<file path="config.mk">
export PLATFORM = asap7
export DESIGN_NAME = ksa
export DESIGN_NICKNAME = d
export VERILOG_FILES = /design/src/rtl/ksa_pkg.sv /design/src/rtl/ksa.sv
export SDC_FILE = /design/constraint.sdc
export NUM_CORES = 1
export LEC_CHECK = 0
export BUFFER_PORTS_ARGS = -buffer_cell BUFx2_ASAP7_75t_R
export CAP_MARGIN = 40
export CORE_ASPECT_RATIO = 1.1
export CORE_UTILIZATION = 55
export CORNER = BC
export CTS_BUF_LIST = BUFx4_ASAP7_75t_R
export DETAILED_ROUTE_END_ITERATION = 16
export HOLD_SLACK_MARGIN = 5.0
export PLACE_DENSITY = 0.83
export SLEW_MARGIN = 20
export SYNTH_ARGS = -nofsm -noshare
export SYNTH_HDL_FRONTEND = slang
export SYNTH_SLANG_ARGS = --single-unit
</file>
<file path="constraint.sdc">
# times in ps, capacitances in fF
create_clock -name clk -period 410 [get_ports clk]
set_clock_uncertainty 15 [all_clocks]
set_input_delay 41 -clock clk [delete_from_list [all_inputs] [get_ports clk]]
set_output_delay 41 -clock clk [all_outputs]
set_load 2 [all_outputs]
</file>
<file path="src/rtl/ksa_pkg.sv">
// rtl/ksa_pkg.sv - state encoding, constants and key byte select for the RC4 key schedule
package ksa_pkg;

  localparam int KEY_LEN = 3;
  localparam int N       = 256;

  typedef enum logic [2:0] {
    IDLE,
    RD_I,
    WAIT_I,
    CALC_J,
    RD_J,
    WAIT_J,
    WR_I,
    WR_J
  } state_t;

  // Byte 0 is the most significant byte of the key word.
  function automatic logic [7:0] key_byte(input logic [23:0] key, input logic [1:0] idx);
    case (idx)
      2'd0:    key_byte = key[23:16];
      2'd1:    key_byte = key[15:8];
      default: key_byte = key[7:0];
    endcase
  endfunction

endpackage

</file>
<file path="src/rtl/ksa.sv">
// rtl/ksa.sv - RC4 key-scheduling engine driving an external 256x8 S memory
module ksa
  import ksa_pkg::*;
(
  input  logic        clk,
  input  logic        rst_n,
  input  logic        en,
  output logic        rdy,
  input  logic [23:0] key,
  output logic [7:0]  addr,
  input  logic [7:0]  rddata,
  output logic [7:0]  wrdata,
  output logic        wren
);

  state_t     state_q;
  logic [7:0] i_q, j_q, si_q, addr_q, wrdata_q;
  logic [1:0] kidx_q;
  logic       rdy_q, wren_q;

  logic [7:0] i_d, j_d;
  logic [1:0] kidx_d;
  logic       last_iter;

  always_comb begin
    j_d       = j_q + si_q + key_byte(key, kidx_q);
    i_d       = i_q + 8'd1;
    kidx_d    = (kidx_q == 2'(KEY_LEN - 1)) ? 2'd0 : kidx_q + 2'd1;
    last_iter = (i_q == 8'(N - 1));
  end

  // Outputs are registered, so each state loads the bus values of the state it enters.
  always_ff @(posedge clk) begin
    if (rst_n) begin
      state_q  <= IDLE;
      i_q      <= 8'd0;
      j_q      <= 8'd0;
      kidx_q   <= 2'd0;
      si_q     <= 8'd0;
      addr_q   <= 8'd0;
      wrdata_q <= 8'd0;
      rdy_q    <= 1'b1;
      wren_q   <= 1'b0;
    end else begin
      case (state_q)
        IDLE: begin
          if (en) begin
            i_q     <= 8'd0;
            j_q     <= 8'd0;
            kidx_q  <= 2'd0;
            addr_q  <= 8'd0;
            rdy_q   <= 1'b0;
            state_q <= RD_I;
          end
        end
        RD_I:   state_q <= WAIT_I;
        WAIT_I: begin
          si_q    <= rddata;
          state_q <= CALC_J;
        end
        CALC_J: begin
          j_q     <= j_d;
          addr_q  <= j_d;
          state_q <= RD_J;
        end
        RD_J:   state_q <= WAIT_J;
        WAIT_J: begin
          addr_q   <= i_q;
          wrdata_q <= rddata;
          wren_q   <= 1'b1;
          state_q  <= WR_I;
        end
        WR_I: begin
          addr_q   <= j_q;
          wrdata_q <= si_q;
          state_q  <= WR_J;
        end
        WR_J: begin
          wren_q <= 1'b0;
          if (last_iter) begin
            rdy_q   <= 1'b1;
            state_q <= IDLE;
          end else begin
            i_q     <= i_d;
            kidx_q  <= kidx_d;
            addr_q  <= i_d;
            state_q <= RD_I;
          end
        end
        default: state_q <= IDLE;
      endcase
    end
  end

  assign rdy    = rdy_q;
  assign addr   = addr_q;
  assign wrdata = wrdata_q;
  assign wren   = wren_q;

endmodule

</file>
Word-level counts from Yosys, hierarchy flattened
Cells that the tools add are included.
{"block": "totals", "input_bits": 35, "romBits": 0, "register_bits": 47, "ram_bits": 0, "latch_bits": 0, "memories": 0, "word_cells": 55}
{"block": "op_classes", "n_shift": 0, "div_mod_pow": 0, "magnitude_cmp": 0, "bitwise_logic": 0, "mux": 18, "n_reduce_logical": 11, "add_sub_neg": 4, "eq_ne": 13, "n_mul": 0}
{"op": "8-bit case mux with 2 select lines", "n": 4}
{"op": "8-bit case mux with 5 select lines", "n": 1}
{"op": "3-bit case mux with 8 select lines", "n": 1}
{"op": "8-bit adder", "n": 2}
{"op": "8-bit two-way mux", "n": 2}
{"op": "3-bit equality test, second input constant", "n": 4}
{"op": "3-bit AND reduction", "n": 3}
{"op": "8-bit by 1-bit adder with 8-bit output, second input constant", "n": 1}
{"op": "8-bit equality test, second input constant", "n": 1}
{"op": "2-bit nonzero test", "n": 4}
{"op": "3-bit by 2-bit equality test with 1-bit output, second input constant", "n": 2}
{"op": "2-bit two-way mux", "n": 3}
{"op": "2-bit != test, second input constant", "n": 3}
{"op": "5-bit nonzero test", "n": 1}
{"op": "1-bit case mux with 2 select lines", "n": 2}
{"op": "2-bit case mux with 2 select lines", "n": 1}
{"op": "3-bit by 1-bit equality test with 1-bit output, second input constant", "n": 1}
{"op": "3-bit zero test", "n": 1}
{"op": "1-bit two-way mux", "n": 3}
{"op": "3-bit two-way mux", "n": 1}
{"op": "2-bit by 1-bit adder with 2-bit output, second input constant", "n": 1}
{"op": "2-bit by 1-bit equality test with 1-bit output, second input constant", "n": 1}
{"op": "2-bit equality test, second input constant", "n": 1}
{"op": "2-bit zero test", "n": 1}
{"op": "2-bit AND reduction", "n": 1}

Logic depth before layout (Yosys ltp)
Gate-level depths: netlist (run 1).
{"block": "depth", "ltp_word": 4, "ltp_mapped": 15, "depth_no_buf": 13}

Worst setup path after synthesis (run 1)
No wires, ideal clock.
{"block": "synth_path", "path_kind": "register -> register", "start": "reg kidx_q[0]", "end": "reg addr_q[3], in the netlist addr[3]", "t_arrival_ps": 342.0, "stages_incl_launch_ff": 14, "setup_time_ps": 15.2, "setup_slack_ps": 37.9, "period_less_slack_ps": 372.1, "cell_sequence": "DFFHQNx1 BUFx2 BUFx2 OA211x2 INVx1 OA21x2 FAx1 FAx1 XNOR2x2 XNOR2x2 NAND2x1 OA211x2 NAND2x1 OA211x2"}
{"block": "synth_between", "elab_chain_cells": 4, "elab_cells_between_ends": 5}
{"item": "from (decl)", "line": "ksa.sv:18", "rtl": "logic [1:0] kidx_q;"}
{"item": "from (signal assigned)", "line": "ksa.sv:85", "rtl": "kidx_q <= kidx_d;"}
{"item": "2-bit by 1-bit equality test with 1-bit output or 2-bit zero test (tied branches)", "line": "ksa_pkg.sv:20", "rtl": "case (idx)"}
{"item": "8-bit case mux with 2 select lines (*)", "line": "ksa_pkg.sv:20"}
{"item": "8-bit adder (*)", "line": "ksa.sv:26", "rtl": "j_d = j_q + si_q + key_byte(key, kidx_q);"}
{"item": "8-bit case mux with 5 select lines (*)", "line": "ksa.sv:45", "rtl": "case (state_q)"}
{"item": "to (signal assigned)", "line": "ksa.sv:63", "rtl": "addr_q <= j_d;"}
{"item": "to (signal assigned)", "line": "ksa.sv:68", "rtl": "addr_q <= i_q;"}
{"item": "to (signal assigned)", "line": "ksa.sv:74", "rtl": "addr_q <= j_q;"}
{"item": "to (decl)", "line": "ksa.sv:17", "rtl": "logic [7:0] i_q, j_q, si_q, addr_q, wrdata_q;"}
Every way passes the cells marked *; elsewhere a longest branch is shown, timed or not.
A chain may end at the register's enable or synchronous reset.

Final worst setup path (run 1)
Same ends and word-level chain as after synthesis.

==> results of run 1 <==
==> logic make-up after synthesis <==
kind of cell / after synthesis / share of synthesized area [%]
AO/OA/AOI/OAI: 112 / 28.8
XOR/XNOR: 11 / 3.90
adder cells (fa/ha/maj): 11 / 4.48
buffers and inverters: 86 / 10.3
flip-flops: 47 / 30.3
AND/OR/NAND/NOR: 111 / 22.2
==> worst max path at each step <==
stage	end	from	cells past startpoint	slack, ps
2_1_floorplan	addr[3]$_SDFFE_PP0P_	kidx_q[0]$_SDFFE_PP0P_	13	38
3_3_place_gp	addr[3]$_SDFFE_PP0P_	kidx_q[0]$_SDFFE_PP0P_	12	44
3_5_place_dp	addr[3]$_SDFFE_PP0P_	kidx_q[0]$_SDFFE_PP0P_	12	34
4_1_cts	addr[3]$_SDFFE_PP0P_	kidx_q[0]$_SDFFE_PP0P_	12	38
5_1_grt	addr[3]$_SDFFE_PP0P_	kidx_q[0]$_SDFFE_PP0P_	12	27
6_report	addr[3]$_SDFFE_PP0P_	kidx_q[0]$_SDFFE_PP0P_	12	37
==> Yosys cell counts <==
cell type,count,area [um^2]
OA211x2_ASAP7_75t_R,34,3.97
AND2x2_ASAP7_75t_R,6,0.525
OAI22x1_ASAP7_75t_R,2,0.292
INVx1_ASAP7_75t_R,64,2.80
AOI21x1_ASAP7_75t_R,8,0.933
OR2x2_ASAP7_75t_R,3,0.262
AND4x1_ASAP7_75t_R,1,0.102
DFFHQNx1_ASAP7_75t_R,47,13.7
AO211x2_ASAP7_75t_R,1,0.233
OA21x2_ASAP7_75t_R,23,2.35
OR3x4_ASAP7_75t_R,1,0.131
NOR2x1_ASAP7_75t_R,25,2.19
OR2x4_ASAP7_75t_R,2,0.233
OA22x2_ASAP7_75t_R,6,0.875
OA222x2_ASAP7_75t_R,3,0.525
AO221x1_ASAP7_75t_R,2,0.292
OAI21x1_ASAP7_75t_R,3,0.350
FAx1_ASAP7_75t_R,8,1.63
AO21x1_ASAP7_75t_R,23,2.01
AOI211x1_ASAP7_75t_R,3,0.525
OR3x2_ASAP7_75t_R,5,0.510
OR3x1_ASAP7_75t_R,18,1.57
AO22x1_ASAP7_75t_R,2,0.262
BUFx3_ASAP7_75t_R,1,0.0875
XOR2x2_ASAP7_75t_R,2,0.321
MAJx2_ASAP7_75t_R,3,0.394
XNOR2x2_ASAP7_75t_R,9,1.44
BUFx8_ASAP7_75t_R,1,0.175
BUFx6f_ASAP7_75t_R,2,0.292
OR4x2_ASAP7_75t_R,1,0.117
OR5x2_ASAP7_75t_R,1,0.131
NAND2x1_ASAP7_75t_R,40,3.50
AOI221x1_ASAP7_75t_R,2,0.408
AND3x1_ASAP7_75t_R,5,0.437
OR4x1_ASAP7_75t_R,2,0.204
AND2x4_ASAP7_75t_R,1,0.146
BUFx2_ASAP7_75t_R,18,1.31
==> routing by layer <==
layer / track usage, % / vias up / wire, um
M6: 0 / 0 / 0
M7: 0 / - / 0
M4: 2.64 / 21 / 107
M3: 16.7 / 216 / 404
M2: 21.2 / 1755 / 313
M5: 1.97 / 0 / 18
M1: - / 1347 / -
==> through the flow <==
step           power (mW)  cell area, um^2  hold WS, ps
2_1_floorplan       0.310             45.2         23.0
3_3_place_gp        0.329             49.4         25.3
3_5_place_dp        0.330             49.4         25.6
4_1_cts             0.425             50.8         12.2
5_1_grt             0.437             50.8         12.5
6_report            0.424             50.8         12.5
==> layout make-up <==
cell class	instances	share of cell area, %
sequential	47	27.0
clock buffer	5	1.00
tap	68	3.90
timing repair buffer	63	9.13
multi-input combinational	245	52.9
inverter	64	5.51
clock inverter	3	0.574
==> where the power goes <==
part | internal, mW | switching (mW) | leakage, nW
combinational | 0.0646 | 0.0608 | 23.5
sequential | 0.187 | 0.0128 | 7.69
clock | 0.0353 | 0.0640 | 0.609
==> worst min-delay path, stage by stage <==
cell	delay (ps)
BUFx2_ASAP7_75t_R	10
BUFx2_ASAP7_75t_R	13
OA211x2_ASAP7_75t_R	21
==> repair_timing <==
item | CTS | global route
hold endpoints to repair | 8 | 0
setup buffers | 0 | 0
hold buffers | 8 | 0
==> state kept, by name (all words and copies together), names as in the netlist <==
register  cells
rdy           1
state_q       3
wren          1
addr          8
wrdata        8
j_q           8
kidx_q        2
i_q           8
si_q          8
==> results.md, run 1 <==
STA:
- The upper clock frequency limit is 2680 MHz.
- In this run the tightest slew margin relative to its limit is 62.3%.
- Setup slack on the critical path of the routed design comes to 36.7 ps.
- For the final routed database, the setup TNS stands at 0 ps.
- The time the final worst path needs with I/O delays and setup is 373 ps.
- Setup repair after global routing left no endpoint under its margin.
- The count of pins over their slew limit is 0.
- The share of the cycle needed by the critical path after routing is 91.1%.
- The hold violation count in the final report is 0.
- The transition at the pin with the smallest max-transition slack is 121 ps.
- Setup violations remaining at the end of the flow were counted as 0.

Setup path:
- The endpoint required time on the critical path is 433 ps.
- The kind of cell with the highest combined delay on the critical path is adder cells.
- The critical setup path kind is flop to flop.
- The launching element type of the critical path is a flop.
- Along the worst path, the maximum fanout reaches 10.
- The worst endpoint data arrival time is 397 ps.
- The type of destination of the critical path is a flop.
- The largest single stage delay on the critical path is 71 ps.
- Measured in cells, the most critical reg-to-reg path has a length of 12.
- The capture instance of the worst register-to-register path is addr[3]$_SDFFE_PP0P_.
- The worst reg2reg path startpoint is kidx_q[0]$_SDFFE_PP0P_.
- The library cell contributing the largest single delay on the critical path is FAx1_ASAP7_75t_R.
- The worst path buffer plus inverter count is 1.
- The signal on the critical path passes through NAND2x1 > OA211x2 > INVx1 > OA21x2 > FAx1 > FAx1 > XNOR2x2 > XNOR2x2 > NAND2x1 > OA211x2 > NAND2x1 > OA211x2.
- Across all register-to-register paths, the minimum setup slack is 37 ps.

Logic synthesis:
- Synthesis produced a netlist with a net count of 421.
- The sequential cell area fraction in the yosys report is 30.3%.
- The synthesized design contains 47 register bits.
- After synthesis, the netlist uses 37 different library cells.
- The synthesized area is 45.2 um^2.
- After synthesis, the mean cell area works out to 0.120 um^2.
- The number of warnings reported in the yosys synthesis log is 1.
- Synthesis produced 378 cells.

GRT:
- After global routing the overflow that remains totals 0.
- Entering global routing, the biggest net connects 27 pins.
- The total global-route track usage is 8.71%.
- The number of global-route vias before repair is 3110.
- The wire length of the first global-routing pass is 1.42 mm.

Placed design:
- The last weighted congestion value of the routability-driven placer is 0.520.
- The post-detailed-placement half-perimeter wirelength is 663 um.
- The count of buffers added on input and output ports is 52.
- Once placement completed, the tool counted placed cells totaling 479.
- Prior to clock tree synthesis, the placed netlist has a worst setup slack of 34.2 ps.

Layout:
- The utilization after layout is 64.4%.
- The area growth from synthesis to layout is 12.3%.
- Leaving out fill and tap cells, the most frequent cell in the layout is INVx1_ASAP7_75t_R.
- In the layout the commonest cells are INVx1_ASAP7_75t_R, BUFx2_ASAP7_75t_R, DFFHQNx1_ASAP7_75t_R.
- The final cell count without fillers is 495.
- The repair_antennas step left the layout with diodes totalling 0.
- The number of fill cells in the layout is 409.
- The ratio of cells with drive above 1 in the final layout is 40.3%.
- The register area is 13.7 um^2.
- In the final layout, the multi-input gates occupy 26.9 um^2.
- For this run, the post-layout net count is 469.

Clock network:
- The clock transition at the register clock pins on the worst setup and hold paths after CTS is 22 ps.
- The clock passes through at most 2 buffers.
- The clock tree synthesis step divided the H-tree into 2 levels.
- TritonCTS built the clock tree.
- Counting every sink on the clock net gives 47.
- The TritonCTS buffer count is 5.
- After clock tree synthesis, the repair step resized 0 gates.
- The insertion delay of the later-clocked pin in the worst-skew pair is 44 ps.
- The clock tree root buffer cell is BUFx4_ASAP7_75t_R.

Hold path:
- The worst hold-check path type is input port to flop.
- For hold timing, the worst endpoint is si_q[5]$_SDFFE_PP0P_.
- The worst hold path passes through 3 cells.
- The launch instance of the worst min-delay path is rddata[5].

Routing:
- The number of iterations in the first detailed-routing pass is 4.
- The DRC violations left is 0.
- The remaining number of nets flagged by the antenna check after routing is 0.
- The via count of the routed design is 3339.
- The number of DRC violations after detailed-routing iteration 0 is 112.
- The routed design has 844 um of wire.
- The average wire per standard cell is 1.71 um.
- Using the TritonRoute via totals, the vias-per-cell ratio works out to 6.75.

Status:
- The run finished with clean final reports.

Die:
- The floorplan die height is 11.5 um.
- The effective utilization at floorplan is 57.4%.
- In this run the horizontal extent of the chip is 10.6 um.
- The number of primary I/O pins is 53.
- The floorplan step defined a die boundary enclosing 123 um^2.
- The count of standard-cell rows is 34.
- The core area is 78.8 um^2.

Pwr:
- VDD sags by at most 2.70 mV.
- The leakage dissipation is 31.8 nW.
- The cell area power density is 8350 nW/um^2.

Run:
- The max-capacitance violation count is 0.
Note: power is estimated with default switching activity, not from simulation.
==> run 2: changes to the inputs <==
--- a/config.mk
+++ b/config.mk
@@ -6,4 +6,5 @@
 export NUM_CORES = 1
 export LEC_CHECK = 0
+export ABC_CLOCK_PERIOD_IN_PS = 410
 export BUFFER_PORTS_ARGS = -buffer_cell BUFx2_ASAP7_75t_R
 export CAP_MARGIN = 40
@@ -13,5 +14,5 @@
 export CTS_BUF_LIST = BUFx4_ASAP7_75t_R
 export DETAILED_ROUTE_END_ITERATION = 16
-export HOLD_SLACK_MARGIN = 5.0
+export HOLD_SLACK_MARGIN = 15.0
 export PLACE_DENSITY = 0.83
 export SLEW_MARGIN = 20
==> constraint.sdc (replaced) <==
# times in ps, capacitances in fF
create_clock -name clk -period 410 [get_ports clk]
set_clock_uncertainty 15 [all_clocks]
set_input_delay 20.5 -clock clk [delete_from_list [all_inputs] [get_ports clk]]
set_output_delay 20.5 -clock clk [all_outputs]
set_load 2 [all_outputs]
==> results.md, run 2 (synthesis gave the netlist of run 1 again) <==
GRT:
- The layer with the highest usage after global routing is M2.
- The global-route track usage on M4 is 2.84% (+0.20 points).
- The wire length of the first global-routing pass is 1.46 mm (+2.5%).
- The maximum number of pins on one net before global-route repair is 27 (unchanged).
- The total overflow reported by the global router is 0 (unchanged).
- The number of global-route vias before repair came to 3184 (+2.4%).
- The routing usage on M3 was 17.9% (+1.2 points).
- The total global-route track usage is 9.00% (+0.30 points).
- The M2 capacity usage during global routing was 21.0% (-0.18 points).

STA:
- The hold violation count in the final report is 0 (unchanged).
- The time the final worst path needs with I/O delays and setup is 374 ps (+0.203 ps).
- The upper clock frequency limit came to 2680 MHz (about the same).
- The count of endpoints failing setup in the final report is 0 (unchanged).
- The final worst setup slack is 36.5 ps (-0.203 ps).
- Setup repair after global routing left no endpoint under its margin.
- The count of pins over their slew limit is 0 (unchanged).
- The worst slew margin relative to its limit is 62.0% (-0.32 points).
- The transition at the pin with the smallest max-transition slack was 122 ps (+1.04 ps).
- The share of the cycle needed by the critical path after routing is 91.1% (about the same).
- The post-route setup TNS is 0 ps (unchanged).

Clock network:
- The total clock sinks is 47 (unchanged).
- The clock tree from TritonCTS is done.
- The post-CTS setup buffer count is 0 (unchanged).
- The insertion delay of the later-clocked pin in the worst-skew pair is 45 ps (about the same).
- The TritonCTS buffer count came to 5 (unchanged).
- The number of buffers between clock root and the deepest sink is 2 (unchanged).
- The count of H-tree levels built during CTS is 2 (unchanged).
- The clock transition at the register clock pins on the worst setup and hold paths after CTS is 23 ps (about the same).
- The clock tree root buffer cell is BUFx4_ASAP7_75t_R.

Layout:
- The area growth from synthesis to layout is 16.0%.
- The multi-input logic area is 26.9 um^2 (unchanged).
- The register area is 13.7 um^2 (unchanged).
- The ratio of cells with drive above 1 in the final layout came to 43.3% (+3.1 points).
- The net count of the finished layout was 492 (+4.9%).
- The antenna diode count is 0 (unchanged).
- The number of fill cells in the layout is 432 (+5.6%).
- Leaving out fill and tap cells, the most frequent cells in the layout are BUFx2_ASAP7_75t_R, INVx1_ASAP7_75t_R, DFFHQNx1_ASAP7_75t_R.
- The leading cell type in the layout, fill and taps excluded is BUFx2_ASAP7_75t_R.

Routing:
- The number of iterations in the first detailed-routing pass is 4 (unchanged).
- The length of routed M3 wiring is 434 um (+7.4%).
- The detailed-routing wirelength on M2 came to 326 um (+4.2%).
- The number of DRC violations after detailed-routing iteration 0 is 109 (-2.7%).
- The average vias per placed instance is 6.65 (-1.3%).
- The total routed wirelength is 889 um (+5.3%).
- The DRC violations left is 0 (unchanged).
- The average wire per standard cell is 1.72 um (+0.65%).
- The M4 layer wire length in the routed design is 105 um (-1.9%).
- The via count of the routed design is 3447 (+3.2%).
- The remaining number of nets flagged by the antenna check after routing is 0 (unchanged).

Pwr:
- The leakage dissipation is 32.9 nW (+3.5%).
- The cell area power density came to 8240 nW/um^2 (-1.3%).
- The worst IR drop on VDD is 2.12 mV (-21%).

Hold path:
- The path class of the tightest hold or removal check is input port to flop.

Die:
- The overall die area is 123 um^2 (unchanged).
- The count of standard-cell rows is 34 (unchanged).
- The effective utilization at floorplan is 57.4% (unchanged).
- The floorplan die height is 11.5 um (unchanged).
- The die outline width is 10.6 um (unchanged).
- The core area is 78.8 um^2 (unchanged).
- The number of primary I/O pins is 53 (unchanged).

Placed design:
- The last weighted congestion value of the routability-driven placer is 0.518 (-0.40%).
- The setup slack at placement is 35.5 ps (+1.30 ps).
- The post-detailed-placement half-perimeter wirelength is 671 um (+1.3%).
- The number of I/O port buffers is 52 (unchanged).

Setup path:
- STA classifies the critical path endpoint as a flop.
- The worst setup path is launched from a flop.
- The worst setup slack for register-to-register paths was 36 ps (about the same).
- The critical setup path kind is flop to flop.
- The worst endpoint data arrival time is 396 ps (about the same).
- The endpoint required time on the critical path is 433 ps (about the same).
- The biggest fanout along the worst timing path is 10 (unchanged).

Run:
- The max-capacitance violation count is 0 (unchanged).

Status:
- The flow ran to the end, and the final reports show no timing, DRC or antenna violations.
## run 2: final cells by class
type                       instances  area share, %
clock buffer                       5          0.972
clock inverter                     3          0.556
inverter                          64           5.33
multi-input combinational        245           51.2
sequential                        47           26.1
tap                               68           3.78
timing repair buffer              86           12.0
## run 2: repair_timing
item	CTS	global route
hold buffers	31	0
endpoints found under the hold margin	40	0
gates resized for setup	0	0
## run 2: layer usage
metal / vias up / share of wire, %
M7: - / 0
M6: 0 / 0
M5: 0 / 2.5
M4: 28 / 12
M3: 219 / 49
M2: 1807 / 37
M1: 1393 / -
## run 2: per-stage QoR
| stage | instances | hold WS (ps) | cell area [um^2] | power, mW | utilization [%] |
|---|---|---|---|---|---|
| global route | 518 | 16.5 | 52.5 | 0.443 | 66.6 |
| detailed placement | 479 | 25.9 | 49.4 | 0.330 | 62.7 |
| floorplan | 378 | 9.10 | 45.2 | 0.310 | - |
| finish | 518 | 15.8 | 52.5 | 0.433 | 66.6 |
| global placement | 479 | 25.2 | 49.4 | 0.329 | 62.7 |
| CTS | 518 | 15.4 | 52.5 | 0.431 | 66.6 |
## run 2: power by group
group / total, mW / internal [mW] / leakage (nW) / switching (mW)
registers: 0.200 / 0.187 / 7.69 / 0.0130
clock network: 0.101 / 0.0352 / 0.609 / 0.0656
logic: 0.132 / 0.0694 / 24.6 / 0.0626
total: 0.433 / 0.291 / 32.9 / 0.141
## run 2: worst max-delay path: stages, from the launching register on
cell	delay (ps)
DFFHQNx1_ASAP7_75t_R	64
NAND2x1_ASAP7_75t_R	9
OA211x2_ASAP7_75t_R	26
INVx1_ASAP7_75t_R	6
OA21x2_ASAP7_75t_R	17
FAx1_ASAP7_75t_R	71
FAx1_ASAP7_75t_R	42
XNOR2x2_ASAP7_75t_R	31
XNOR2x2_ASAP7_75t_R	21
NAND2x1_ASAP7_75t_R	7
OA211x2_ASAP7_75t_R	30
NAND2x1_ASAP7_75t_R	7
OA211x2_ASAP7_75t_R	19
## run 2: final timing paths
path | to | startpoint | depth (start not counted)
worst min register to register | addr[1]$_SDFFE_PP0P_ | addr[1]$_SDFFE_PP0P_ | 1
worst max register to register | addr[3]$_SDFFE_PP0P_ | kidx_q[0]$_SDFFE_PP0P_ | 12
worst min-delay path | j_q[0]$_SDFFE_PP0P_ | key[0] | 7
worst max-delay path | addr[3]$_SDFFE_PP0P_ | kidx_q[0]$_SDFFE_PP0P_ | 12
